===== src/rtl/fault_task_scheduler.sv =====
// Fault-unit report FIFO plus the three-phase service sequencer (identify, pick, drop)
// that issues one registered endpoint request per phase to the path planner.
//
// state   | meaning
// IDLE    | no task; pops the next queued unit when one is available
// ID_REQ  | requesting the faulty unit's endpoint
// ID_WAIT | travelling to the faulty unit
// PB_HOLD | waiting for the pick-block module to resolve a supply unit
// PB_REQ  | requesting the supply unit's endpoint
// PB_WAIT | travelling to the supply unit
// BD_REQ  | requesting the faulty unit's endpoint again for the drop
// BD_WAIT | travelling back to the faulty unit
module fault_task_scheduler #(
  parameter int unsigned DEPTH = 4,
  parameter int unsigned EP_W  = 5,
  parameter int unsigned EP_U0 = 29,
  parameter int unsigned EP_U1 = 8,
  parameter int unsigned EP_U2 = 19,
  parameter int unsigned EP_U3 = 19
) (
  input  logic                     clk,
  input  logic                     rst,
  input  logic                     unit_msg,
  input  logic [1:0]               unit_pulse,
  input  logic                     pbm_complete,
  input  logic [1:0]               su,
  input  logic                     req_ready,
  input  logic                     move_done,
  output logic                     cpu_en,
  output logic [EP_W-1:0]          ep,
  output logic                     i_fault,
  output logic [1:0]               phase,
  output logic                     busy,
  output logic [$clog2(DEPTH):0]   fifo_count,
  output logic                     overflow,
  output logic                     bad_unit
);

  localparam int AW = $clog2(DEPTH);
  localparam int CW = AW + 1;

  typedef enum logic [2:0] {
    IDLE, ID_REQ, ID_WAIT, PB_HOLD, PB_REQ, PB_WAIT, BD_REQ, BD_WAIT
  } state_t;

  state_t          state_q, state_d;
  logic [1:0]      mem_q [DEPTH];
  logic [AW-1:0]   wr_ptr_q, wr_ptr_d, rd_ptr_q, rd_ptr_d;
  logic [CW-1:0]   count_q, count_d;
  logic [1:0]      unit_q, unit_d, su_q, su_d;
  logic            cpu_en_q, cpu_en_d;
  logic [EP_W-1:0] ep_q, ep_d;
  logic            overflow_q, overflow_d, bad_q, bad_d;
  logic            full, pop, push_req, push;

  function automatic logic [EP_W-1:0] ep_map(input logic [1:0] code);
    logic [EP_W-1:0] node;
    case (code)
      2'b00:   node = EP_W'(EP_U0);
      2'b01:   node = EP_W'(EP_U1);
      2'b10:   node = EP_W'(EP_U2);
      default: node = EP_W'(EP_U3);
    endcase
    return node;
  endfunction

  assign full     = (count_q == CW'(DEPTH));
  assign push_req = unit_msg && (unit_pulse != 2'b11);
  // A full FIFO still accepts a push when the same cycle pops an entry.
  assign push     = push_req && (!full || pop);

  always_comb begin
    state_d = state_q;
    unit_d  = unit_q;
    su_d    = su_q;
    pop     = 1'b0;
    case (state_q)
      IDLE: begin
        if (count_q != '0) begin
          pop     = 1'b1;
          unit_d  = mem_q[rd_ptr_q];
          state_d = ID_REQ;
        end
      end
      ID_REQ:  if (req_ready) state_d = ID_WAIT;
      ID_WAIT: if (move_done) state_d = PB_HOLD;
      PB_HOLD: begin
        if (pbm_complete) begin
          su_d    = su;
          state_d = PB_REQ;
        end
      end
      PB_REQ:  if (req_ready) state_d = PB_WAIT;
      PB_WAIT: if (move_done) state_d = BD_REQ;
      BD_REQ:  if (req_ready) state_d = BD_WAIT;
      BD_WAIT: if (move_done) state_d = IDLE;
      default: state_d = IDLE;
    endcase
  end

  // Request outputs are registered from the next state, so they rise on entry
  // to a *_REQ state and fall the cycle after acceptance.
  always_comb begin
    cpu_en_d = 1'b0;
    ep_d     = '0;
    case (state_d)
      ID_REQ, BD_REQ: begin
        cpu_en_d = 1'b1;
        ep_d     = ep_map(unit_d);
      end
      PB_REQ: begin
        cpu_en_d = 1'b1;
        ep_d     = ep_map(su_d);
      end
      default: ;
    endcase
  end

  always_comb begin
    wr_ptr_d   = wr_ptr_q;
    rd_ptr_d   = rd_ptr_q;
    count_d    = count_q;
    overflow_d = overflow_q;
    bad_d      = bad_q;
    if (push) wr_ptr_d = wr_ptr_q + AW'(1);
    if (pop)  rd_ptr_d = rd_ptr_q + AW'(1);
    case ({push, pop})
      2'b10:   count_d = count_q + CW'(1);
      2'b01:   count_d = count_q - CW'(1);
      default: count_d = count_q;
    endcase
    if (push_req && full && !pop)            overflow_d = 1'b1;
    if (unit_msg && (unit_pulse == 2'b11))   bad_d      = 1'b1;
  end

  always_ff @(posedge clk) begin
    if (rst) begin
      state_q    <= IDLE;
      wr_ptr_q   <= '0;
      rd_ptr_q   <= '0;
      count_q    <= '0;
      unit_q     <= '0;
      su_q       <= '0;
      cpu_en_q   <= 1'b0;
      ep_q       <= '0;
      overflow_q <= 1'b0;
      bad_q      <= 1'b0;
    end else begin
      state_q    <= state_d;
      wr_ptr_q   <= wr_ptr_d;
      rd_ptr_q   <= rd_ptr_d;
      count_q    <= count_d;
      unit_q     <= unit_d;
      su_q       <= su_d;
      cpu_en_q   <= cpu_en_d;
      ep_q       <= ep_d;
      overflow_q <= overflow_d;
      bad_q      <= bad_d;
    end
  end

  always_ff @(posedge clk) begin
    if (!rst && push) mem_q[wr_ptr_q] <= unit_pulse;
  end

  always_comb begin
    phase = 2'b00;
    case (state_q)
      ID_REQ, ID_WAIT:          phase = 2'b01;
      PB_HOLD, PB_REQ, PB_WAIT: phase = 2'b10;
      BD_REQ, BD_WAIT:          phase = 2'b11;
      default:                  phase = 2'b00;
    endcase
  end

  assign i_fault    = phase[0];
  assign busy       = (state_q != IDLE);
  assign cpu_en     = cpu_en_q;
  assign ep         = ep_q;
  assign fifo_count = count_q;
  assign overflow   = overflow_q;
  assign bad_unit   = bad_q;

endmodule


===== config.mk =====
export PLATFORM = asap7
export DESIGN_NAME = fault_task_scheduler
export DESIGN_NICKNAME = d
export VERILOG_FILES = /design/src/rtl/fault_task_scheduler.sv
export SDC_FILE = /design/constraint.sdc
export NUM_CORES = 1
export LEC_CHECK = 0
export BUFFER_PORTS_ARGS = -buffer_cell BUFx4_ASAP7_75t_R
export CORE_MARGIN = 1.2
export CORE_UTILIZATION = 36
export CORNER = WC
export DETAILED_ROUTE_END_ITERATION = 12
export GPL_TIMING_DRIVEN = 0
export PLACE_DENSITY = 0.53
export SYNTH_ARGS = -nofsm -noshare
export SYNTH_HDL_FRONTEND = slang
export SYNTH_SLANG_ARGS = --single-unit

===== constraint.sdc =====
# times in ps, capacitances in fF
create_clock -name clk -period 981 [get_ports clk]
set_clock_uncertainty 15 [all_clocks]
set_input_delay 0 -clock clk [delete_from_list [all_inputs] [get_ports clk]]
set_output_delay 0 -clock clk [all_outputs]
set_load 1 [all_outputs]

== Word-level counts from Yosys, hierarchy flattened ==
Memory sizes are Yosys's and may differ from the RTL's. A register that Yosys moved wholly into a read port is not among the register bits.
Cells that the tools add are included.
W data, S select, Z words.

* Register bits after elaboration: 22
* Bits in writable memories: 8
* Input bits: 10
* Memories: 1

* Add/sub/neg operators: 4
* Equal/unequal tests: 17
* Muxes and demuxes: 25
* Reductions and logical operators: 21

{| class="wikitable"
|+ Memories
! memory !! words !! bits a word !! read ports !! clocked after memory_dff !! wr ports !! RTL line !! text
|-
| mem_q || 4 || 2 || 1 || 1 || 1 || 47 || <nowiki>logic [1:0] mem_q [DEPTH];</nowiki>
|}

{| class="wikitable"
|+ Operators by type and width
! operator !! count
|-
| $pmux W5 S2 || 3
|-
| $mux W3 || 8
|-
| $pmux W3 S8 || 1
|-
| $eq A3 B3 Y1 const B || 7
|-
| $mux W2 || 6
|-
| $eq A2 B1 Y1 const B || 3
|-
| $eq A3 B1 Y1 const B || 2
|-
| $eq A3 B2 Y1 const B || 2
|-
| $logic_and A1 B1 Y1 || 6
|-
| $pmux W2 S3 || 1
|-
| $pmux W3 S2 || 1
|-
| $reduce_bool A3 Y1 || 2
|-
| $reduce_or A2 Y1 || 3
|-
| $reduce_or A3 Y1 || 2
|-
| $mux W1 || 5
|-
| $add A2 B1 Y2 const B || 2
|-
| $eq A2 B2 Y1 const B || 2
|-
| $logic_not A2 Y1 || 2
|-
| $add A3 B1 Y3 const B || 1
|-
| $logic_not A1 Y1 || 3
|-
| $logic_not A3 Y1 || 1
|-
| $sub A3 B1 Y3 const B || 1
|-
| $ne A2 B2 Y1 const B || 1
|-
| $reduce_bool A2 Y1 || 1
|-
| $logic_or A1 B1 Y1 || 1
|}

== Depth between registers and ports, before layout ==
Gate-level depths: netlist (run 1).

* Depth after elaboration: 8
* Mapped depth: 8
* Depth with buffers taken out: 6

== Worst setup path before layout (run 1) ==
Ideal clock, no wire load.

* Path kind: register to register
* Start: register state_q[0]
* End: register ep_q[3], in the netlist ep[3]
* Library setup time: 29.6 ps
* Arrival: 389.3 ps
* Required time: 936.4 ps
* Slack: 547.2 ps
* Stages on the path, launching flop included: 7
* Buffers on the path: 0
* Path through: DFFHQNx1 INVx1 AND4x2 OR3x1 OR3x1 OA33x2 NOR2x2

* Word-level cells in the longest chain between the ends: 5
* Elaborated cells on any way between the ends: 30
* Classes of those cells: eq/ne (12); mux (14); reduce/logical (4)

{| class="wikitable"
|+ RTL lines
! item !! RTL line !! text
|-
| from (decl) || 46 || <nowiki>state_t state_q, state_d;</nowiki>
|-
| from (signal assigned) || 149 || <nowiki>state_q <= state_d;</nowiki>
|-
| $eq A3 B3 Y1 (tied with other cells) || 77 || <nowiki>case (state_q)</nowiki>
|-
| $pmux W3 S8 or $mux W2 (tied branches) || 77 ||
|-
| $eq A3 B1 Y1 (tied with other cells) || 106 || <nowiki>case (state_d)</nowiki>
|-
| $reduce_or A2 Y1 or $pmux W5 S2 (tied branches) || n/a ||
|-
| $pmux W5 S2 (*) || 106 ||
|-
| to (signal assigned) || 156 || <nowiki>ep_q <= ep_d;</nowiki>
|-
| to (decl) || 52 || <nowiki>logic [EP_W-1:0] ep_q, ep_d;</nowiki>
|}

Every way passes the cells marked *; elsewhere a longest branch is shown, timed or not.
A chain may end at the register's enable or synchronous reset.

== Final worst setup path (run 1) ==
* Start: register state_q[0]
* End: register ep_q[2], in the netlist ep[2]

Same word-level chain as after synthesis.

==> results of run 1 <==
[cell type report]
class                   instances  area share (%)
clock buffers                   8            2.24
plain buffers                  11            3.11
flip-flops and latches         31            30.1
well taps                      58            5.64
repair buffers                 39            11.7
multi-input cells             126            43.4
inverters                      26            3.79
[cells by family after synthesis]
logic type	count (synthesis)
DFF	31
and+or+nand+nor	79
AOI/OAI and AO/OA	42
buffers and inverters	37
xor gates and xnor gates	5
[worst max path at each step]
stage | endpoint | slack, ps | cells after the start
floorplan | ep[3]$_SDFF_PP0_ | 547 | 6
global placement | ep[3]$_SDFF_PP0_ | 520 | 6
detailed placement | ep[3]$_SDFF_PP0_ | 523 | 6
CTS | ep[2]$_SDFF_PP0_ | 472 | 8
global route | ep[2]$_SDFF_PP0_ | 454 | 8
finish | ep[2]$_SDFF_PP0_ | 467 | 8
[sequential cells by signal, summed over array words and instances (netlist names), named ones only]
name and count:
wr_ptr_q 2, ep 4, fifo_count 3, state_q 3
rd_ptr_q 2, bad_unit 1, overflow 1, su_q 2
unit_q 2, mem_q 8, cpu_en 1
[where the power goes]
| part | internal (mW) | leakage, nW | switching, mW |
|---|---|---|---|
| Combinational | 0.0336 | 306 | 0.0243 |
| Clock | 0.00770 | 9.43 | 0.00986 |
| Sequential | 0.0431 | 86.4 | 0.00513 |
[metrics by stage]
stage / util (%) / power, mW / instances
floorplan: - / 0.0942 / 194
global placement: 44.4 / 0.106 / 275
detailed placement: 44.4 / 0.107 / 275
CTS: 47.1 / 0.125 / 297
global route: 47.3 / 0.129 / 299
finish: 47.3 / 0.124 / 299
[layer usage]
layer,vias to the layer above,global-route usage [%],wire length [µm]
M5,0,2.06,18
M1,736,-,-
M6,0,0,0
M2,921,11.0,187
M7,-,0,0
M3,58,9.02,194
M4,20,1.80,24
[synth_stat cells, types with 6 or more instances]
cell type,count
BUFx2_ASAP7_75t_R,7
AND3x1_ASAP7_75t_R,12
OA211x2_ASAP7_75t_R,6
NOR2x1_ASAP7_75t_R,9
NAND2x1_ASAP7_75t_R,21
AND2x2_ASAP7_75t_R,10
OR3x1_ASAP7_75t_R,10
INVx1_ASAP7_75t_R,26
AO21x1_ASAP7_75t_R,6
AOI21x1_ASAP7_75t_R,7
OA21x2_ASAP7_75t_R,15
DFFHQNx1_ASAP7_75t_R,31
[worst register-to-register path, stage delays in order (launching register included)]
cell,delay (ps)
DFFHQNx1_ASAP7_75t_R,114
INVx1_ASAP7_75t_R,57
AND4x2_ASAP7_75t_R,43
OR3x1_ASAP7_75t_R,60
OR3x1_ASAP7_75t_R,68
OR4x1_ASAP7_75t_R,63
BUFx2_ASAP7_75t_R,32
AOI21x1_ASAP7_75t_R,17
BUFx2_ASAP7_75t_R,31
==> impl_summary.log, run 1 <==
INFO  metric die-area = roughly 110 µm²
INFO  metric postSynth.asyncResetShare = 0%
INFO  metric detail-route-antenna-nets = 0
INFO  metric register_area = between 9 and 10 µm²
INFO  metric launch_instance_of_the_worst_min_delay_path = su[1]
INFO  metric grt_setup_unrepaired = false
INFO  metric first_pass_grt_wire_length = between 700 and 800 µm
INFO  metric grt_overflow_total = 0
INFO  metric layout.cells.most_common = DFFHQNx1_ASAP7_75t_R
INFO  metric hold_violations = 0
INFO  metric worst_reg2reg_setup_slack = 467 ps
INFO  metric timing.slew.headroom = between 60% and 70%
INFO  metric fmax = 1.94 GHz
INFO  metric cp_data_arrival_time = approximately 560 ps
INFO  metric finalSetupViolations = 0
INFO  metric first_global_vias = around 1,700
INFO  metric tritoncts_num_sinks = 31
INFO  metric holdPathEnd = ep[3]$_SDFF_PP0_
INFO  metric critical_path.reg2reg.endpoint = ep[2]$_SDFF_PP0_
INFO  metric netlist_area = 24.1 µm²
INFO  metric worstPathRequired = between 1000 and 1500 ps
INFO  metric timing.max_cap.violations = 0
INFO  metric clkSlewWorstSetupHoldPaths = about 46 ps
INFO  metric timing.critical_path.max_delay_family = simple AND/OR/NAND/NOR gates
INFO  metric clock_tree_from_tritoncts = done
INFO  metric synth_compound_gate_area_share = roughly a fifth
INFO  metric post_synth.cell_area_avg = 0.124 µm²
INFO  metric clk_root_buffer_cell = BUFx2_ASAP7_75t_R
INFO  metric synth_cells = 194
INFO  metric portBuffers = 23
INFO  metric postRouteWirelength = 425 µm
INFO  metric outcome = completed
INFO  metric timing.final.ws_setup = roughly 470 ps
INFO  metric clk_path_buf_depth = 2
INFO  metric yosysTopAreaCellShare = about 37%
INFO  metric total_inserted_antenna_cells = 0
INFO  metric fp-row-count = 29
INFO  metric synth_fp_nets = a little over 200
INFO  metric tns = 0 ps
INFO  metric p_leak = between 400 and 500 nW
INFO  metric fillers = 361
INFO  metric vias = roughly 1,700
INFO  metric cts_hold_buffers_added = 14
INFO  metric die-width = approximately 11 µm
INFO  metric gp_congestion = approximately 0.54
INFO  metric crit_path_max_incr_delay = around 110 ps
INFO  metric cp_slowest_cell = DFFHQNx1_ASAP7_75t_R
INFO  metric track_usage = a little under 5%
INFO  metric ios = 25
INFO  metric synth_seq_cells = 31
INFO  metric layout-drive-gt1-share = 44.4%
INFO  metric worstRegToRegCells = 8
INFO  metric yosys.area_share.xor_xnor = under 10%
INFO  metric drt_first_iter_violations = 20
INFO  metric floorplan.initialDensity = about two fifths
INFO  metric hold_wc_path_type = primary input to flip-flop
INFO  metric timing.setup.critical_path_class = flip-flop to flip-flop
INFO  metric timing.critical_path.from = state_q[0]$_SDFF_PP0_
INFO  metric yosys-top-cells-area = DFFHQNx1_ASAP7_75t_R, NAND2x1_ASAP7_75t_R, OA21x2_ASAP7_75t_R, INVx1_ASAP7_75t_R, AND3x1_ASAP7_75t_R
INFO  metric area_occupied_by_multi_input_gates = 13.0 µm²
INFO  metric crit-reg2reg-launch = state_q[0]$_SDFF_PP0_
INFO  metric synthToLayoutAreaGrowth = 24.3%
INFO  metric die_height = approximately 11 µm
INFO  metric synth.yosys.seq_area_share = about 37%
INFO  metric cts_inserted_buffers = 5
INFO  metric combinational_family_with_the_most_area_after_synthesis = simple AND/OR/NAND/NOR gates
INFO  metric vdd_ir_drop_max = between 0.0008 and 0.0009 V
INFO  metric routed_wire_length_per_instance = between 1 and 1.5 µm
INFO  metric timing.final.crit_period = just over 500 ps
INFO  metric post_cts.repair.setup_buffers = 0
INFO  metric post_synth_num_cell_types = 34
INFO  metric synth-adder-area-share = 0%
INFO  metric hold_slack = approximately 6.6 ps
INFO  metric cts-resized-gates = 0
INFO  metric worst_pin_slew = between 100 and 150 ps
INFO  metric critical_path.endpoint_type = flip-flop
INFO  metric post-place-ws = ~520 ps
INFO  metric setup.worst_path.start_class = flip-flop
INFO  metric layout.nets = 250
INFO  metric post_drt_via_cell_ratio = between 5 and 6
INFO  metric synthesis.yosys.warnings = 1
INFO  metric clkLatencyLatePin = approximately 75 ps
INFO  metric path_buf_inv = 3
INFO  metric hold_depth = 6
INFO  metric final_cell_area = about 30 µm²
INFO  metric power_per_cell_area = a little over 4000 nW/µm²
INFO  metric cp_cell_sequence = INVx1 > AND4x2 > OR3x1 > OR3x1 > OR4x1 > BUFx2 > AOI21x1 > BUFx2
INFO  metric firstDrtPassIters = 4
INFO  metric synth-main-ff-cell = DFFHQNx1_ASAP7_75t_R
INFO  metric place.detailed.hpwl = ~300 µm
INFO  metric cts_max_level = 2
INFO  metric design.core.area = roughly 63 µm²
INFO  metric commonest_cells_after_routing_fill_and_taps_aside = DFFHQNx1_ASAP7_75t_R, BUFx2_ASAP7_75t_R, INVx1_ASAP7_75t_R
INFO  metric synthDominantAreaCellType = DFFHQNx1_ASAP7_75t_R
INFO  metric yosys.area_share.simple = around 31%
INFO  metric largest_net_degree_at_the_start_of_global_routing = 11
INFO  metric report.final.slew_viol_count = 0
INFO  metric drc = 0
INFO  metric dpl_cell_area = 28.2 µm²
INFO  metric timing.critical_path.fanout_max = 7
INFO  metric period_share = about 52%
No activity file was read; power rests on OpenSTA's default activity.
==> inputs of run 2 (changes only) <==
Settings changed: PLACE_DENSITY 0.53 to 0.55.
Clock period 981 ps to 450 ps, I/O delays scaled along.
==> impl_summary.log, run 2 (synthesis results as in run 1) <==
INFO  metric clk_root_buffer_cell = BUFx2_ASAP7_75t_R
INFO  metric placed_cells = between 200 and 300
INFO  metric place.detailed.hpwl = approximately 300 µm
INFO  metric clkSlewWorstSetupHoldPaths = about 50 ps
INFO  metric registers.top_by_ff_count = mem_q
INFO  metric cts_max_level = 2
INFO  metric final_cell_area = just over 30 µm²
INFO  metric worstPathRequired = 489 ps
INFO  metric fmax = 2.23 GHz
INFO  metric outcome = completed
INFO  metric worstRegToRegCells = 7
INFO  metric timing.critical_path.max_delay_family = simple AND/OR/NAND/NOR gates
INFO  metric firstDrtPassIters = 2
INFO  metric hold_slack = roughly 4.4 ps
INFO  metric layout.cells.most_common = BUFx2_ASAP7_75t_R
INFO  metric floorplan.initialDensity = about two fifths
INFO  metric track_usage = 4.89%
INFO  metric drc = 0
INFO  metric design.core.area = 63.4 µm²
INFO  metric total_inserted_antenna_cells = 0
INFO  metric setup.worst_path.start_class = flip-flop
INFO  metric worst_reg2reg_setup_slack = about 0.86 ps
INFO  metric grt_setup_unrepaired = true
INFO  metric number_of_flip_flops_under_the_largest_register_name = 8
INFO  metric die_height = 10.6 µm
INFO  metric vias = between 1,500 and 2,000
INFO  metric gp_congestion = ~0.53
INFO  metric report.final.slew_viol_count = 0
INFO  metric cp_cell_sequence = BUFx6f > AND3x4 > AND2x4 > AO21x2 > OR3x1 > OA33x2 > NOR2x2
INFO  metric synthToLayoutAreaGrowth = 27.4%
INFO  metric drt_first_iter_violations = 20
INFO  metric commonest_cells_after_routing_fill_and_taps_aside = BUFx2_ASAP7_75t_R, DFFHQNx1_ASAP7_75t_R, INVx1_ASAP7_75t_R
INFO  metric layout.nets = about 260
INFO  metric launch_instance_of_the_worst_min_delay_path = su[0]
INFO  metric cts_inserted_buffers = 5
INFO  metric critical_path.reg2reg.endpoint = ep[3]$_SDFF_PP0_
INFO  metric tns = 0 ps
INFO  metric critical_path.endpoint_type = flip-flop
INFO  metric worst_pin_slew = 92.6 ps
INFO  metric post-place-ws = -12.3 ps
INFO  metric cp_slowest_cell = DFFHQNx1_ASAP7_75t_R
INFO  metric clkLatencyLatePin = 78 ps
INFO  metric hold_wc_path_type = primary input to flip-flop
INFO  metric crit-reg2reg-launch = state_q[0]$_SDFF_PP0_
INFO  metric timing.final.ws_setup = 0.860 ps
INFO  metric timing.setup.critical_path_class = flip-flop to flip-flop
INFO  metric vdd_ir_drop_max = ~0.0018 V
INFO  metric first_global_vias = between 1,500 and 2,000
INFO  metric p_leak = 417 nW
INFO  metric timing.max_cap.violations = 0
INFO  metric die-width = about 11 µm
INFO  metric power_per_cell_area = ~9100 nW/µm²
INFO  metric timing.final.crit_period = 449 ps
INFO  metric hold_violations = 0
INFO  metric clk_path_buf_depth = 2
INFO  metric tritoncts_num_sinks = 31
INFO  metric post_drt_via_cell_ratio = around 5.8
INFO  metric largest_net_degree_at_the_start_of_global_routing = 12
INFO  metric portBuffers = 23
INFO  metric die-area = between 100 and 150 µm²
INFO  metric layoutNonFillerInstCount = roughly 310
INFO  metric grt_overflow_total = 0
INFO  metric period_share = 99.8%
INFO  metric ios = 25
INFO  metric detail-route-antenna-nets = 0
INFO  metric first_pass_grt_wire_length = just over 700 µm
INFO  metric path_buf_inv = 1
INFO  metric clock_tree_from_tritoncts = done
INFO  metric layout-drive-gt1-share = 46.6%
INFO  metric postRouteWirelength = around 430 µm
INFO  metric timing.critical_path.fanout_max = 5
INFO  metric routed_wire_length_per_instance = between 1 and 1.5 µm
INFO  metric timing.slew.headroom = 71.1%
INFO  metric holdPathEnd = ep[2]$_SDFF_PP0_
INFO  metric crit_path_max_incr_delay = roughly 96 ps
INFO  metric dpl_cell_area = 28.2 µm²
INFO  metric fp-row-count = 29
INFO  metric cp_data_arrival_time = 488 ps
INFO  metric hold_depth = 6
INFO  metric finalSetupViolations = 0
run 2: what timing repair did:
item,CTS,global route
endpoints found under the hold margin,19,0
pin swaps,2,2
hold buffers,14,0
resized for setup,3,0
endpoints found under the setup margin,3,3
cloned,0,0
setup buffers,7,1
run 2: worst max-delay path by stage:
stage | from | endpoint | slack, ps | cells past startpoint
CTS | state_q[0]$_SDFF_PP0_ | ep[3]$_SDFF_PP0_ | 2 | 7
global route | state_q[0]$_SDFF_PP0_ | ep[3]$_SDFF_PP0_ | -9 | 7
finish | state_q[0]$_SDFF_PP0_ | ep[3]$_SDFF_PP0_ | 0.9 | 7
detailed placement | state_q[0]$_SDFF_PP0_ | ep[3]$_SDFF_PP0_ | -12 | 6
floorplan | state_q[0]$_SDFF_PP0_ | ep[3]$_SDFF_PP0_ | 16 | 6
global placement | state_q[0]$_SDFF_PP0_ | ep[3]$_SDFF_PP0_ | -8 | 6
run 2: power by group:
part | leakage, nW | internal, mW | switching, mW
clock | 11.8 | 0.0181 | 0.0239
sequential | 86.4 | 0.0938 | 0.0104
combinational | 319 | 0.0773 | 0.0560
total | 417 | 0.189 | 0.0903
run 2: metal layers:
layer / up-vias / part of all wire [%] / wire (µm) / track usage, %
M7: - / 0 / 0 / 0
M6: 0 / 0 / 0 / 0
M5: 0 / 2.8 / 12 / 1.42
M4: 14 / 7.0 / 30 / 2.20
M3: 50 / 47 / 199 / 9.11
M2: 972 / 43 / 185 / 11.1
M1: 748 / - / - / -
run 2: cell type report:
cell class | instances | area, µm²
fillers | 331 | 32.7
flip-flops and latches | 31 | 9.04
multi-input cells | 126 | 13.1
clock inverters | 2 | 0.175
well taps | 58 | 1.69
inverters | 26 | 1.14
plain buffers | 11 | 0.948
clock buffers | 6 | 0.569
repair buffers | 45 | 4.04
run 2: worst min-delay path: stages:
cell	delay (ps)
BUFx2_ASAP7_75t_R	19
BUFx4_ASAP7_75t_R	31
NAND2x1_ASAP7_75t_R	13
OAI21x1_ASAP7_75t_R	14
OR4x1_ASAP7_75t_R	29
AOI21x1_ASAP7_75t_R	14
run 2: stage by stage:
step | util [%] | power [mW]
final | 48.5 | 0.280
after global routing | 48.5 | 0.292
after CTS | 48.3 | 0.280
after detailed placement | 44.4 | 0.232
after global placement | 44.4 | 0.231
after floorplan | - | 0.205
==> inputs of run 3 (changes only) <==
Settings changed: REMOVE_ABC_BUFFERS set to 1.
==> impl_summary.log, run 3 (synthesis results as in run 1) <==
INFO  metric tns = 0 ps
INFO  metric hold_depth = 4
INFO  metric worst_reg2reg_setup_slack = ~3.2 ps
INFO  metric gp_congestion = 0.532
INFO  metric timing.final.ws_setup = ~3.2 ps
INFO  metric fp-row-count = 29
INFO  metric crit_path_max_incr_delay = about 120 ps
INFO  metric critical_path.endpoint_type = flip-flop
INFO  metric clkSlewWorstSetupHoldPaths = approximately 48 ps
INFO  metric holdPathEnd = ep[2]$_SDFF_PP0_
INFO  metric largest_net_degree_at_the_start_of_global_routing = 17
INFO  metric vias = 1,765
INFO  metric finalSetupViolations = 0
INFO  metric vdd_ir_drop_max = ~0.0019 V
INFO  metric ios = 25
INFO  metric outcome = completed
INFO  metric final_cell_area = 30.2 µm²
INFO  metric fillers = 340
INFO  metric design.core.area = 63.4 µm²
INFO  metric timing.setup.critical_path_class = flip-flop to flip-flop
INFO  metric cts_inserted_buffers = 5
INFO  metric clock_tree_from_tritoncts = done
INFO  metric top_signal_layer_used = M5
INFO  metric die-width = ~11 µm
INFO  metric launch_instance_of_the_worst_min_delay_path = rst
INFO  metric post_drt_via_cell_ratio = approximately 5.9
INFO  metric m3_length = roughly 200 µm
INFO  metric period_share = between 90% and 100%
INFO  metric cp_cell_sequence = AND3x4 > AND2x4 > AO21x2 > OA222x2 > OR4x2 > AOI21x1
INFO  metric timing.final.crit_period = 447 ps
INFO  metric clk_path_buf_depth = 2
INFO  metric registers.top_by_ff_count = mem_q
INFO  metric detail-route-antenna-nets = 0
INFO  metric fin_util = a little under half
INFO  metric tritoncts_num_sinks = 31
INFO  metric hold_violations = 0
INFO  metric die-area = ~110 µm²
INFO  metric timing.critical_path.fanout_max = 6
INFO  metric clk_root_buffer_cell = BUFx2_ASAP7_75t_R
INFO  metric post-place-ws = -41.2 ps
INFO  metric cp_slowest_cell = DFFHQNx1_ASAP7_75t_R
INFO  metric commonest_cells_after_routing_fill_and_taps_aside = DFFHQNx1_ASAP7_75t_R, BUFx2_ASAP7_75t_R, INVx1_ASAP7_75t_R
INFO  metric setup.worst_path.start_class = flip-flop
INFO  metric grt_setup_unrepaired = true
INFO  metric clkLatencyLatePin = around 76 ps
INFO  metric fmax = about 2.2 GHz
INFO  metric worst_pin_slew = around 180 ps
INFO  metric hold_wc_path_type = primary input to flip-flop
INFO  metric post-layout-total-power = roughly 280 µW
INFO  metric timing.slew.headroom = a little over two fifths
INFO  metric grt_overflow_total = 0
INFO  metric timing.max_cap.violations = 0
INFO  metric routed_wire_length_per_instance = 1.39 µm
INFO  metric first_pass_grt_wire_length = 694 µm
INFO  metric dpl_cell_area = between 20 and 30 µm²
INFO  metric crit-reg2reg-launch = state_q[0]$_SDFF_PP0_
INFO  metric layout-drive-gt1-share = 46.3%
INFO  metric cp_data_arrival_time = around 480 ps
INFO  metric postRouteWirelength = between 400 and 500 µm
INFO  metric first_global_vias = 1,647
INFO  metric layout.nets = 251
INFO  metric critical_path.reg2reg.endpoint = ep[2]$_SDFF_PP0_
INFO  metric firstDrtPassIters = 3
INFO  metric die_height = 10.6 µm
INFO  metric drc = 0
INFO  metric drt_first_iter_violations = 24
INFO  metric synthToLayoutAreaGrowth = 25.3%
INFO  metric p_leak = 405 nW
INFO  metric total_inserted_antenna_cells = 0
INFO  metric worstRegToRegCells = 6
INFO  metric portBuffers = 24
INFO  metric cts_max_level = 2
INFO  metric report.final.slew_viol_count = 0
INFO  metric place.detailed.hpwl = 297 µm
INFO  metric total_m4_wirelength_after_detailed_routing = between 20 and 30 µm
INFO  metric track_usage = about 4.7%
INFO  metric worstPathRequired = between 400 and 500 ps
INFO  metric floorplan.initialDensity = about two fifths
INFO  metric power_per_cell_area = 9110 nW/µm²
INFO  metric m2_length = between 150 and 200 µm
INFO  metric number_of_flip_flops_under_the_largest_register_name = 8
## run 3: worst max path at each step
stage	startpoint	end	slack, ps
floorplan	state_q[2]$_SDFF_PP0_	ep[3]$_SDFF_PP0_	-14
global placement	state_q[2]$_SDFF_PP0_	ep[2]$_SDFF_PP0_	-40
detailed placement	state_q[2]$_SDFF_PP0_	ep[2]$_SDFF_PP0_	-41
CTS	state_q[0]$_SDFF_PP0_	ep[3]$_SDFF_PP0_	0.5
global route	state_q[1]$_SDFF_PP0_	ep[3]$_SDFF_PP0_	-6
finish	state_q[0]$_SDFF_PP0_	ep[2]$_SDFF_PP0_	3
## run 3: metrics by stage
stage,hold slack (ps),std cells
2_1_floorplan,-23.7,183
3_3_place_gp,30.2,265
3_5_place_dp,30.5,265
4_1_cts,0.145,293
5_1_grt,2.21,300
6_report,4.07,300
## run 3: critical path, delay by kind of cell, from the launching register on
family	cells	cell delay [ps]
simple gates	3	173
compound gates	3	121
flops	1	115
## run 3: area by class of cell
class / instances / area, µm² / area share, %
Timing Repair Buffer: 51 / 4.52 / 15.0
Sequential cell: 31 / 9.07 / 30.0
Clock buffer: 7 / 0.685 / 2.27
Clock inverter: 1 / 0.0729 / 0.241
Multi-Input combinational cell: 126 / 13.0 / 43.1
Inverter: 26 / 1.15 / 3.81
Tap cell: 58 / 1.69 / 5.60
## run 3: power by group
group / switching [mW] / total, mW / internal [mW]
Combinational: 0.0521 / 0.126 / 0.0738
Sequential: 0.0124 / 0.106 / 0.0940
Clock: 0.0224 / 0.0425 / 0.0200
## run 3: repair_timing
action	CTS	global route
setup buffers	7	4
endpoints found under the setup margin	15	2
gates resized for setup	5	0
hold endpoints to repair	20	2
hold buffers	13	3
pin swaps	2	4
## run 3: per-layer routing
layer  up-vias  GRT usage, %
M7           -             0
M6           0             0
M5           0          1.72
M4          19          1.98
M3          76          9.38
M2         932          9.94
M1         738             -
